$ cat src/rtl/mem_access_if.sv
// mem_access_if: pipeline request and data-memory handshake bundle for mem_access
interface mem_access_if;
    logic        valid_in;
    logic        mem_read_in;
    logic        mem_write_in;
    logic        byte_in;
    logic        indirect_in;
    logic [15:0] address_in;
    logic [15:0] store_data_in;
    logic [15:0] dmem_address;
    logic        dmem_read;
    logic        dmem_write;
    logic [1:0]  dmem_byte_enable;
    logic [15:0] dmem_wdata;
    logic [15:0] dmem_rdata;
    logic        dmem_resp;
    logic [15:0] load_data;
    logic        mem_stall;

    modport slave (
        input  valid_in, mem_read_in, mem_write_in, byte_in, indirect_in,
        input  address_in, store_data_in, dmem_rdata, dmem_resp,
        output dmem_address, dmem_read, dmem_write, dmem_byte_enable,
        output dmem_wdata, load_data, mem_stall
    );

    modport master (
        output valid_in, mem_read_in, mem_write_in, byte_in, indirect_in,
        output address_in, store_data_in, dmem_rdata, dmem_resp,
        input  dmem_address, dmem_read, dmem_write, dmem_byte_enable,
        input  dmem_wdata, load_data, mem_stall
    );
endinterface

$ cat src/rtl/mem_access.sv
// mem_access: LC-3b memory-stage controller with indirect pointer fetch and byte lanes
module mem_access (
    input logic         clk,
    input logic         rst_n,
    mem_access_if.slave bus
);
    typedef enum logic [2:0] {IDLE, IND_READ, DATA_READ, DATA_WRITE, DONE} state_t;

    state_t      state;
    logic [15:0] ptr_reg;
    logic [15:0] load_q;
    logic [15:0] eff;
    logic [7:0]  rbyte;
    logic        active;

    assign active = bus.valid_in & (bus.mem_read_in | bus.mem_write_in);
    assign eff    = bus.indirect_in ? ptr_reg : bus.address_in;
    assign rbyte  = eff[0] ? bus.dmem_rdata[15:8] : bus.dmem_rdata[7:0];

    // Requests come from state alone so a reset drops them without waiting for resp
    assign bus.dmem_read        = (state == IND_READ) | (state == DATA_READ);
    assign bus.dmem_write       = state == DATA_WRITE;
    assign bus.dmem_address     = (state == IND_READ) ? bus.address_in :
                                  (bus.dmem_read | bus.dmem_write) ? eff : 16'h0;
    assign bus.dmem_byte_enable = !bus.dmem_write ? 2'b00 : !bus.byte_in ? 2'b11 :
                                  eff[0] ? 2'b10 : 2'b01;
    assign bus.dmem_wdata       = !bus.dmem_write ? 16'h0 :
                                  bus.byte_in ? {2{bus.store_data_in[7:0]}} : bus.store_data_in;
    assign bus.mem_stall        = bus.dmem_read | bus.dmem_write | ((state == IDLE) & active);
    assign bus.load_data        = load_q;

    // Access sequencer; once started, an access always runs until its final resp
    always_ff @(posedge clk or negedge rst_n) begin
        if (!rst_n) begin
            state   <= IDLE;
            ptr_reg <= 16'h0;
            load_q  <= 16'h0;
        end else begin
            case (state)
                IDLE:       if (active) state <= bus.indirect_in ? IND_READ :
                                                 bus.mem_write_in ? DATA_WRITE : DATA_READ;
                IND_READ:   if (bus.dmem_resp) begin
                                ptr_reg <= bus.dmem_rdata;
                                state   <= bus.mem_write_in ? DATA_WRITE : DATA_READ;
                            end
                DATA_READ:  if (bus.dmem_resp) begin
                                load_q <= bus.byte_in ? {{8{rbyte[7]}}, rbyte} : bus.dmem_rdata;
                                state  <= DONE;
                            end
                DATA_WRITE: if (bus.dmem_resp) state <= DONE;
                default:    state <= IDLE;
            endcase
        end
    end
endmodule

$ cat src/flat_wrapper.sv
// flat-port wrapper written by rule: the top's interface ports become plain ports
module mem_access_flat 
  (clk, rst_n, bus_valid_in, bus_mem_read_in, bus_mem_write_in, bus_byte_in, bus_indirect_in, bus_address_in, bus_store_data_in, bus_dmem_rdata, bus_dmem_resp, bus_dmem_address, bus_dmem_read, bus_dmem_write, bus_dmem_byte_enable, bus_dmem_wdata, bus_load_data, bus_mem_stall);
  mem_access_if bus_i ();
  input logic clk;
  input logic rst_n;
  input wire logic [$bits(bus_i.valid_in)-1:0] bus_valid_in;
  input wire logic [$bits(bus_i.mem_read_in)-1:0] bus_mem_read_in;
  input wire logic [$bits(bus_i.mem_write_in)-1:0] bus_mem_write_in;
  input wire logic [$bits(bus_i.byte_in)-1:0] bus_byte_in;
  input wire logic [$bits(bus_i.indirect_in)-1:0] bus_indirect_in;
  input wire logic [$bits(bus_i.address_in)-1:0] bus_address_in;
  input wire logic [$bits(bus_i.store_data_in)-1:0] bus_store_data_in;
  input wire logic [$bits(bus_i.dmem_rdata)-1:0] bus_dmem_rdata;
  input wire logic [$bits(bus_i.dmem_resp)-1:0] bus_dmem_resp;
  output wire logic [$bits(bus_i.dmem_address)-1:0] bus_dmem_address;
  output wire logic [$bits(bus_i.dmem_read)-1:0] bus_dmem_read;
  output wire logic [$bits(bus_i.dmem_write)-1:0] bus_dmem_write;
  output wire logic [$bits(bus_i.dmem_byte_enable)-1:0] bus_dmem_byte_enable;
  output wire logic [$bits(bus_i.dmem_wdata)-1:0] bus_dmem_wdata;
  output wire logic [$bits(bus_i.load_data)-1:0] bus_load_data;
  output wire logic [$bits(bus_i.mem_stall)-1:0] bus_mem_stall;
  assign bus_i.valid_in = bus_valid_in;
  assign bus_i.mem_read_in = bus_mem_read_in;
  assign bus_i.mem_write_in = bus_mem_write_in;
  assign bus_i.byte_in = bus_byte_in;
  assign bus_i.indirect_in = bus_indirect_in;
  assign bus_i.address_in = bus_address_in;
  assign bus_i.store_data_in = bus_store_data_in;
  assign bus_i.dmem_rdata = bus_dmem_rdata;
  assign bus_i.dmem_resp = bus_dmem_resp;
  assign bus_dmem_address = bus_i.dmem_address;
  assign bus_dmem_read = bus_i.dmem_read;
  assign bus_dmem_write = bus_i.dmem_write;
  assign bus_dmem_byte_enable = bus_i.dmem_byte_enable;
  assign bus_dmem_wdata = bus_i.dmem_wdata;
  assign bus_load_data = bus_i.load_data;
  assign bus_mem_stall = bus_i.mem_stall;
  mem_access u_core (.clk(clk), .rst_n(rst_n), .bus(bus_i));
endmodule
$ cat config.mk
export PLATFORM = ihp-sg13g2
export DESIGN_NAME = mem_access_flat
export DESIGN_NICKNAME = d
export VERILOG_FILES = /design/src/rtl/mem_access_if.sv /design/src/rtl/mem_access.sv /design/src/flat_wrapper.sv
export SDC_FILE = /design/constraint.sdc
export NUM_CORES = 1
export LEC_CHECK = 0
export BUFFER_PORTS_ARGS = -buffer_cell sg13g2_buf_2
export CORE_MARGIN = 24
export CORE_UTILIZATION = 48
export CTS_CLUSTER_DIAMETER = 50
export DETAILED_ROUTE_END_ITERATION = 7
export MAX_ROUTING_LAYER = Metal4
export PLACE_DENSITY = 0.81
export SLEW_MARGIN = 20
export SYNTH_ARGS = -nofsm -noshare
export SYNTH_HDL_FRONTEND = slang
export SYNTH_SLANG_ARGS = --single-unit
$ cat constraint.sdc
create_clock -name clk -period 1.4 [get_ports clk]
set_input_delay 0.21 -clock clk [delete_from_list [all_inputs] [get_ports clk]]
set_output_delay 0.21 -clock clk [all_outputs]
set_load 0.1 [all_outputs]
==> results of run 1 <==
metrics by stage:
step | instances | setup WS, ns | power, W | instance area, um2
2_1_floorplan | 220 | -0.0899 | 0.00477 | 3820
3_3_place_gp | 343 | 0.132 | 0.00622 | 6020
3_5_place_dp | 343 | 0.0940 | 0.00630 | 6020
4_1_cts | 360 | 0.00249 | 0.00684 | 6270
5_1_grt | 367 | -0.0628 | 0.00722 | 6440
6_report | 367 | 0.0114 | 0.00695 | 6440
worst max path at each step:
stage                                            from              endpoint  slack, ns  cells past startpoint
after floorplan           u_core.state[1]$_DFFE_PN0P_     bus_dmem_wdata[0]      -0.09                      4
after global placement    u_core.state[2]$_DFFE_PN0P_   bus_dmem_address[5]       0.13                      6
after detailed placement  u_core.state[2]$_DFFE_PN0P_  bus_dmem_address[12]       0.09                      6
after CTS                 u_core.state[1]$_DFFE_PN0P_   bus_dmem_address[6]      0.002                      7
after global routing      u_core.state[1]$_DFFE_PN0P_  bus_dmem_address[11]      -0.06                      7
final                     u_core.state[1]$_DFFE_PN0P_  bus_dmem_address[11]       0.01                      7
metal layers:
metal	track usage [%]	vias to the layer above
Metal3	14.0	51
Metal5	-	-
Metal2	19.8	969
Metal1	-	1065
Metal4	0.177	0
cell type report:
| class | count | area [um2] |
|---|---|---|
| timing repair buffer | 145 | 2570 |
| multi-input combinational | 162 | 1930 |
| sequential | 35 | 1720 |
| fill | 206 | 907 |
| clock buffer | 9 | 131 |
| inverter | 11 | 65.3 |
| clock inverter | 5 | 27.2 |
what timing repair did:
item,in CTS,in global routing
resized for setup,15,24
setup endpoints to repair,25,33
pin swaps,3,25
setup buffers,3,7
synth_stat cells (all sizes together), types with 2 or more instances:
library cell  number  area, um2
o21ai              6       54.4
nand2b             2       23.6
inv               11       59.9
nor2              15        109
mux2              34        619
nand2             34        287
and2              19        172
a21oi             33        359
buf               12        172
dfrbpq            35       1710
or2                2       20.0
a22oi             10        108
nor2b              4       39.9
power groups by stage:
stage               Sequential [W]  Clock (W)  Combinational, W
finish                     0.00219   0.000481           0.00428
global route               0.00223   0.000534           0.00445
CTS                        0.00219   0.000489           0.00416
detailed placement         0.00220          0           0.00410
global placement           0.00218          0           0.00404
floorplan                  0.00289          0           0.00188
layout by cell type, fill, tap and decap left out, types with 15 or more instances in the layout:
master,n
buf_2,75
mux2_1,33
buf_16,33
dfrbpq_1,32
buf_1,25
nand2_1,19
a21oi_1,17
buf_4,17
a21oi_2,16
nand2_2,15
inv_1,15
logic make-up (layout without fill, tap and decap cells):
kind of cell | Yosys count | in the layout | synth area share, %
muxes | 34 | 34 | 16.4
buffers and inverters | 23 | 170 | 6.16
and+or+nand+nor | 79 | 79 | 18.1
DFF | 35 | 35 | 45.5
AOI/OAI and AO/OA | 49 | 49 | 13.9
==> results.sh, run 1 <==
export IMPL_detail_route_antenna_nets=0
export IMPL_clk_path_buf_depth=2
export IMPL_metal2Wirelength_um=5590
export IMPL_cts_hold_buffers=0
export IMPL_grt_pass1_wl_um=16400
export IMPL_synth_distinct_cells=25
export IMPL_p_clk_share_pct=6.9
export IMPL_hold_path_startpoint="bus_dmem_resp"
export IMPL_crit_reg2reg_launch="u_core.state[1]$_DFFE_PN0P_"
export IMPL_intPower_w=0.00392
export IMPL_worstPathArrival_ns=1.18
export IMPL_crit_slowest_cell="dfrbpq_2"
export IMPL_syn_area_um2=3770
export IMPL_htree_levels=3
export IMPL_end_kind="output port"
export IMPL_cts_root_buf="buf_4"
export IMPL_dieArea_um2=18700
export IMPL_cts_buffers=9
export IMPL_crit_family="buffers and inverters"
export IMPL_hold_end="u_core.state[2]$_DFFE_PN0P_"
export IMPL_drt_iter0_markers=142
export IMPL_grt_usage_pct=11.6
export IMPL_max_freq_ghz=0.720
export IMPL_nWellTaps=0
export IMPL_worst_path_largest_cell_delay_ns=0.20
export IMPL_portBuffers=108
export IMPL_relSlewSlack_pct=86.8
export IMPL_swShare_pct=43.6
export IMPL_syn_inst=220
export IMPL_fin_crit_sh_pct=99.2
export IMPL_rsz0062_at_grt="true"
export IMPL_crit_path_start_kind="flip-flop"
export IMPL_syn_avg_cell_area_um2=17.1
export IMPL_synth_seq_cells=35
export IMPL_synth_nets=276
export IMPL_drive_gt1_share_pct=51.2
export IMPL_ys_seq_area_share_pct=45.5
export IMPL_r2r_cells=6
export IMPL_status="finished, final reports clean"
export IMPL_critPathKind="reg2out"
export IMPL_gp_congestion=0.752
export IMPL_cp_num_buf_inv=3
export IMPL_finClkSkew_ns=0.00688
export IMPL_fp_coreArea_um2=7340
export IMPL_reg2reg_to="u_core.bus.load_data[12]$_DFFE_PN0P_"
export IMPL_period_minus_slack_ns=1.39
export IMPL_crit_required_ns=1.19
export IMPL_tightest_slew_ns=0.332
export IMPL_die_x_um=137
export IMPL_rows=22
export IMPL_grt_pass1_vias=2189
export IMPL_routedWlPerCell_um=31.5
export IMPL_setup_violations=0
export IMPL_p_sw_w=0.00303
export IMPL_num_vias=2085
export IMPL_seqPwrFrac_pct=31.5
export IMPL_crit_path_frequent_cell="buf_16"
export IMPL_antenna_found_initial=0
export IMPL_setup_tns_ns=0
export IMPL_ioPinCount=109
export IMPL_comb_power_share_pct=61.6
export IMPL_dp_hpwl_um=9150
export IMPL_min_path_cells=2
export IMPL_yosysWarnings=1
export IMPL_hold_class="in2reg"
export IMPL_crit_chain="nand2b_2 > o21ai_1 > buf_4 > buf_16 > nand2_2 > a21oi_2 > buf_16"
export IMPL_first_pass_iters=4
export IMPL_drc=0
export IMPL_grt_max_degree=9
export IMPL_postLayoutCoreUtil_pct=87.6
export IMPL_route_metal4_wl_um=352
export IMPL_power_density_nw_per_um2=1080
export IMPL_irDropWorstVdd_v=0.00854
export IMPL_hold_violations=0
export IMPL_diodes=0
export IMPL_layout_nets=420
export IMPL_cts_tree="done"
export IMPL_worstPathMaxFanout=8
export IMPL_routed_wl_um=11600
export IMPL_synth_main_ff_cell="dfrbpq_1"
export IMPL_clkTransAtPathRegs_ns=0.04
export IMPL_start_util_pct=51.3
export IMPL_hold_worst_slack_ns=0.171
export IMPL_top_layer_used="Metal4"
export IMPL_slew_violations=0
export IMPL_r2r_setup_slack_ns=0.16
export IMPL_clock_sinks=35
export IMPL_power_leakage_nw=151
export IMPL_via_per_inst=5.68
export IMPL_area_growth_pct=70.7
export IMPL_grt_overflow=0
export IMPL_drv_fanout=0
export IMPL_insertion_delay_ns=0.22
export IMPL_metal3_wirelength_um=5630
export IMPL_drv_cap=0
export IMPL_die_h_um=137
(Power assumes the default switching activity.)
==> run 2: changes to the inputs <==
Settings changed: CORE_UTILIZATION 48 to 49, CTS_BUF_LIST from default to sg13g2_buf_4, PLACE_DENSITY 0.81 to 0.83.
==> results.sh, run 2 (synthesis gave the netlist of run 1 again) <==
export IMPL_status="finished, violations left"
export IMPL_violations="setup timing"
export IMPL_drv_cap=0
export IMPL_power_leakage_nw=147
export IMPL_hold_class="in2reg"
export IMPL_layout_common_cells="buf_2 (80), mux2_1 (33), buf_16 (33), dfrbpq_1 (32), buf_1 (21)"
export IMPL_start_util_pct=51.9
export IMPL_crit_chain="nand2b_2 > o21ai_1 > buf_4 > buf_8 > nand2_2 > a21oi_2 > buf_16"
export IMPL_htree_levels=3
export IMPL_insertion_delay_ns=0.22
export IMPL_num_vias=2216
export IMPL_die_h_um=136
export IMPL_ioPinCount=109
export IMPL_clk_path_buf_depth=2
export IMPL_layout_commonest_cell="buf_2"
export IMPL_grt_overflow=0
export IMPL_worstPathMaxFanout=4
export IMPL_dp_hpwl_um=9580
export IMPL_crit_slowest_cell="dfrbpq_2"
export IMPL_tightest_slew_ns=0.316
export IMPL_rsz0062_at_grt="true"
export IMPL_finClkSkew_ns=0.00505
export IMPL_grt_max_degree=9
export IMPL_hold_violations=0
export IMPL_cts_root_buf="buf_4"
export IMPL_portBuffers=108
export IMPL_cts_hold_buffers=0
export IMPL_worstPathArrival_ns=1.20
export IMPL_grt_pass1_vias=2281
export IMPL_drc=0
export IMPL_gp_congestion=0.795
export IMPL_max_freq_ghz=0.711
export IMPL_fin_crit_sh_pct=100
export IMPL_grt_usage_pct=11.8
export IMPL_via_per_inst=6.05
export IMPL_slew_violations=0
export IMPL_cts_buffers=9
export IMPL_first_pass_iters=4
export IMPL_relSlewSlack_pct=87.4
export IMPL_worst_path_largest_cell_delay_ns=0.20
export IMPL_cts_tree="done"
export IMPL_n_fill_cell=212
export IMPL_drive_gt1_share_pct=49.5
export IMPL_clkTransAtPathRegs_ns=0.04
export IMPL_nWellTaps=0
export IMPL_rows=22
export IMPL_dieArea_um2=18400
export IMPL_routed_wl_um=12100
export IMPL_crit_required_ns=1.19
export IMPL_drv_fanout=0
export IMPL_end_kind="output port"
export IMPL_crit_path_start_kind="flip-flop"
export IMPL_irDropWorstVdd_v=0.00601
export IMPL_hold_worst_slack_ns=0.173
export IMPL_period_minus_slack_ns=1.41
export IMPL_routedWlPerCell_um=33.0
export IMPL_power_density_nw_per_um2=1090
export IMPL_area_growth_pct=69.4
export IMPL_setup_violations=1
export IMPL_antenna_found_initial=0
export IMPL_detail_route_antenna_nets=0
export IMPL_fp_coreArea_um2=7260
export IMPL_postLayoutCoreUtil_pct=87.9
export IMPL_drt_iter0_markers=178
export IMPL_layout_nets=419
export IMPL_die_x_um=136
export IMPL_grt_pass1_wl_um=16700
export IMPL_diodes=0
export IMPL_postLayoutSetupSlackWorst_ns=-0.00674
export IMPL_clock_sinks=35
export IMPL_critPathKind="reg2out"
## run 2: what timing repair did
item | 4_1_cts | 5_1_grt
pin swaps | 3 | 29
resized for setup | 6 | 20
gates cloned | 0 | 0
setup buffers | 6 | 5
setup endpoints to repair | 19 | 27
## run 2: final cells by class
| cell class | instances | area (um2) | area share, % |
|---|---|---|---|
| Timing Repair Buffer | 144 | 2550 | 39.9 |
| Clock buffer | 9 | 131 | 2.05 |
| Sequential cell | 35 | 1720 | 26.9 |
| Clock inverter | 5 | 27.2 | 0.426 |
| Multi-Input combinational cell | 162 | 1900 | 29.7 |
| Inverter | 11 | 61.7 | 0.966 |
## run 2: worst paths after layout
kind                       slack, ns  cells past startpoint                                start                                    to
min                             0.17                      2                        bus_dmem_resp           u_core.state[2]$_DFFE_PN0P_
min in group asynchronous       0.23                      1                                rst_n         u_core.ptr_reg[4]$_DFFE_PN0P_
min reg2reg                     0.30                      2  u_core.bus.load_data[7]$_DFFE_PN0P_   u_core.bus.load_data[7]$_DFFE_PN0P_
max in group asynchronous       0.75                      3                                rst_n         u_core.ptr_reg[6]$_DFFE_PN0P_
max reg2reg                     0.24                      6          u_core.state[1]$_DFFE_PN0P_  u_core.bus.load_data[14]$_DFFE_PN0P_
max                           -0.007                      7          u_core.state[1]$_DFFE_PN0P_                   bus_dmem_address[4]
## run 2: where the power goes
part | total [W] | internal [W] | switching, W
clock | 0.000483 | 0.000246 | 0.000237
sequential | 0.00220 | 0.00201 | 0.000193
combinational | 0.00429 | 0.00165 | 0.00264
## run 2: metrics by stage
step	TNS, ns	power (W)	setup slack, ns	cells	cell area, um2
global placement	0	0.00621	0.153	341	6000
detailed placement	0	0.00631	0.108	341	6000
floorplan	-1.14	0.00477	-0.0899	220	3820
global route	-0.739	0.00721	-0.0718	366	6390
CTS	0	0.00685	0.00361	361	6230
finish	-0.00674	0.00697	-0.00674	366	6390
## run 2: worst max-delay path, delay by kind of cell, from the launching register on
kind / cells / cell delay, ns
DFF: 1 / 0.20
buffers and inverters: 3 / 0.36
and+or+nand+nor: 2 / 0.17
AOI/OAI and AO/OA: 2 / 0.24
## run 2: per-layer routing
metal | GRT usage, % | up-vias | wire length [um]
Metal5 | - | - | 0
Metal4 | 0.229 | 0 | 663
Metal3 | 14.3 | 96 | 5770
Metal2 | 20.2 | 1056 | 5640
Metal1 | - | 1064 | -
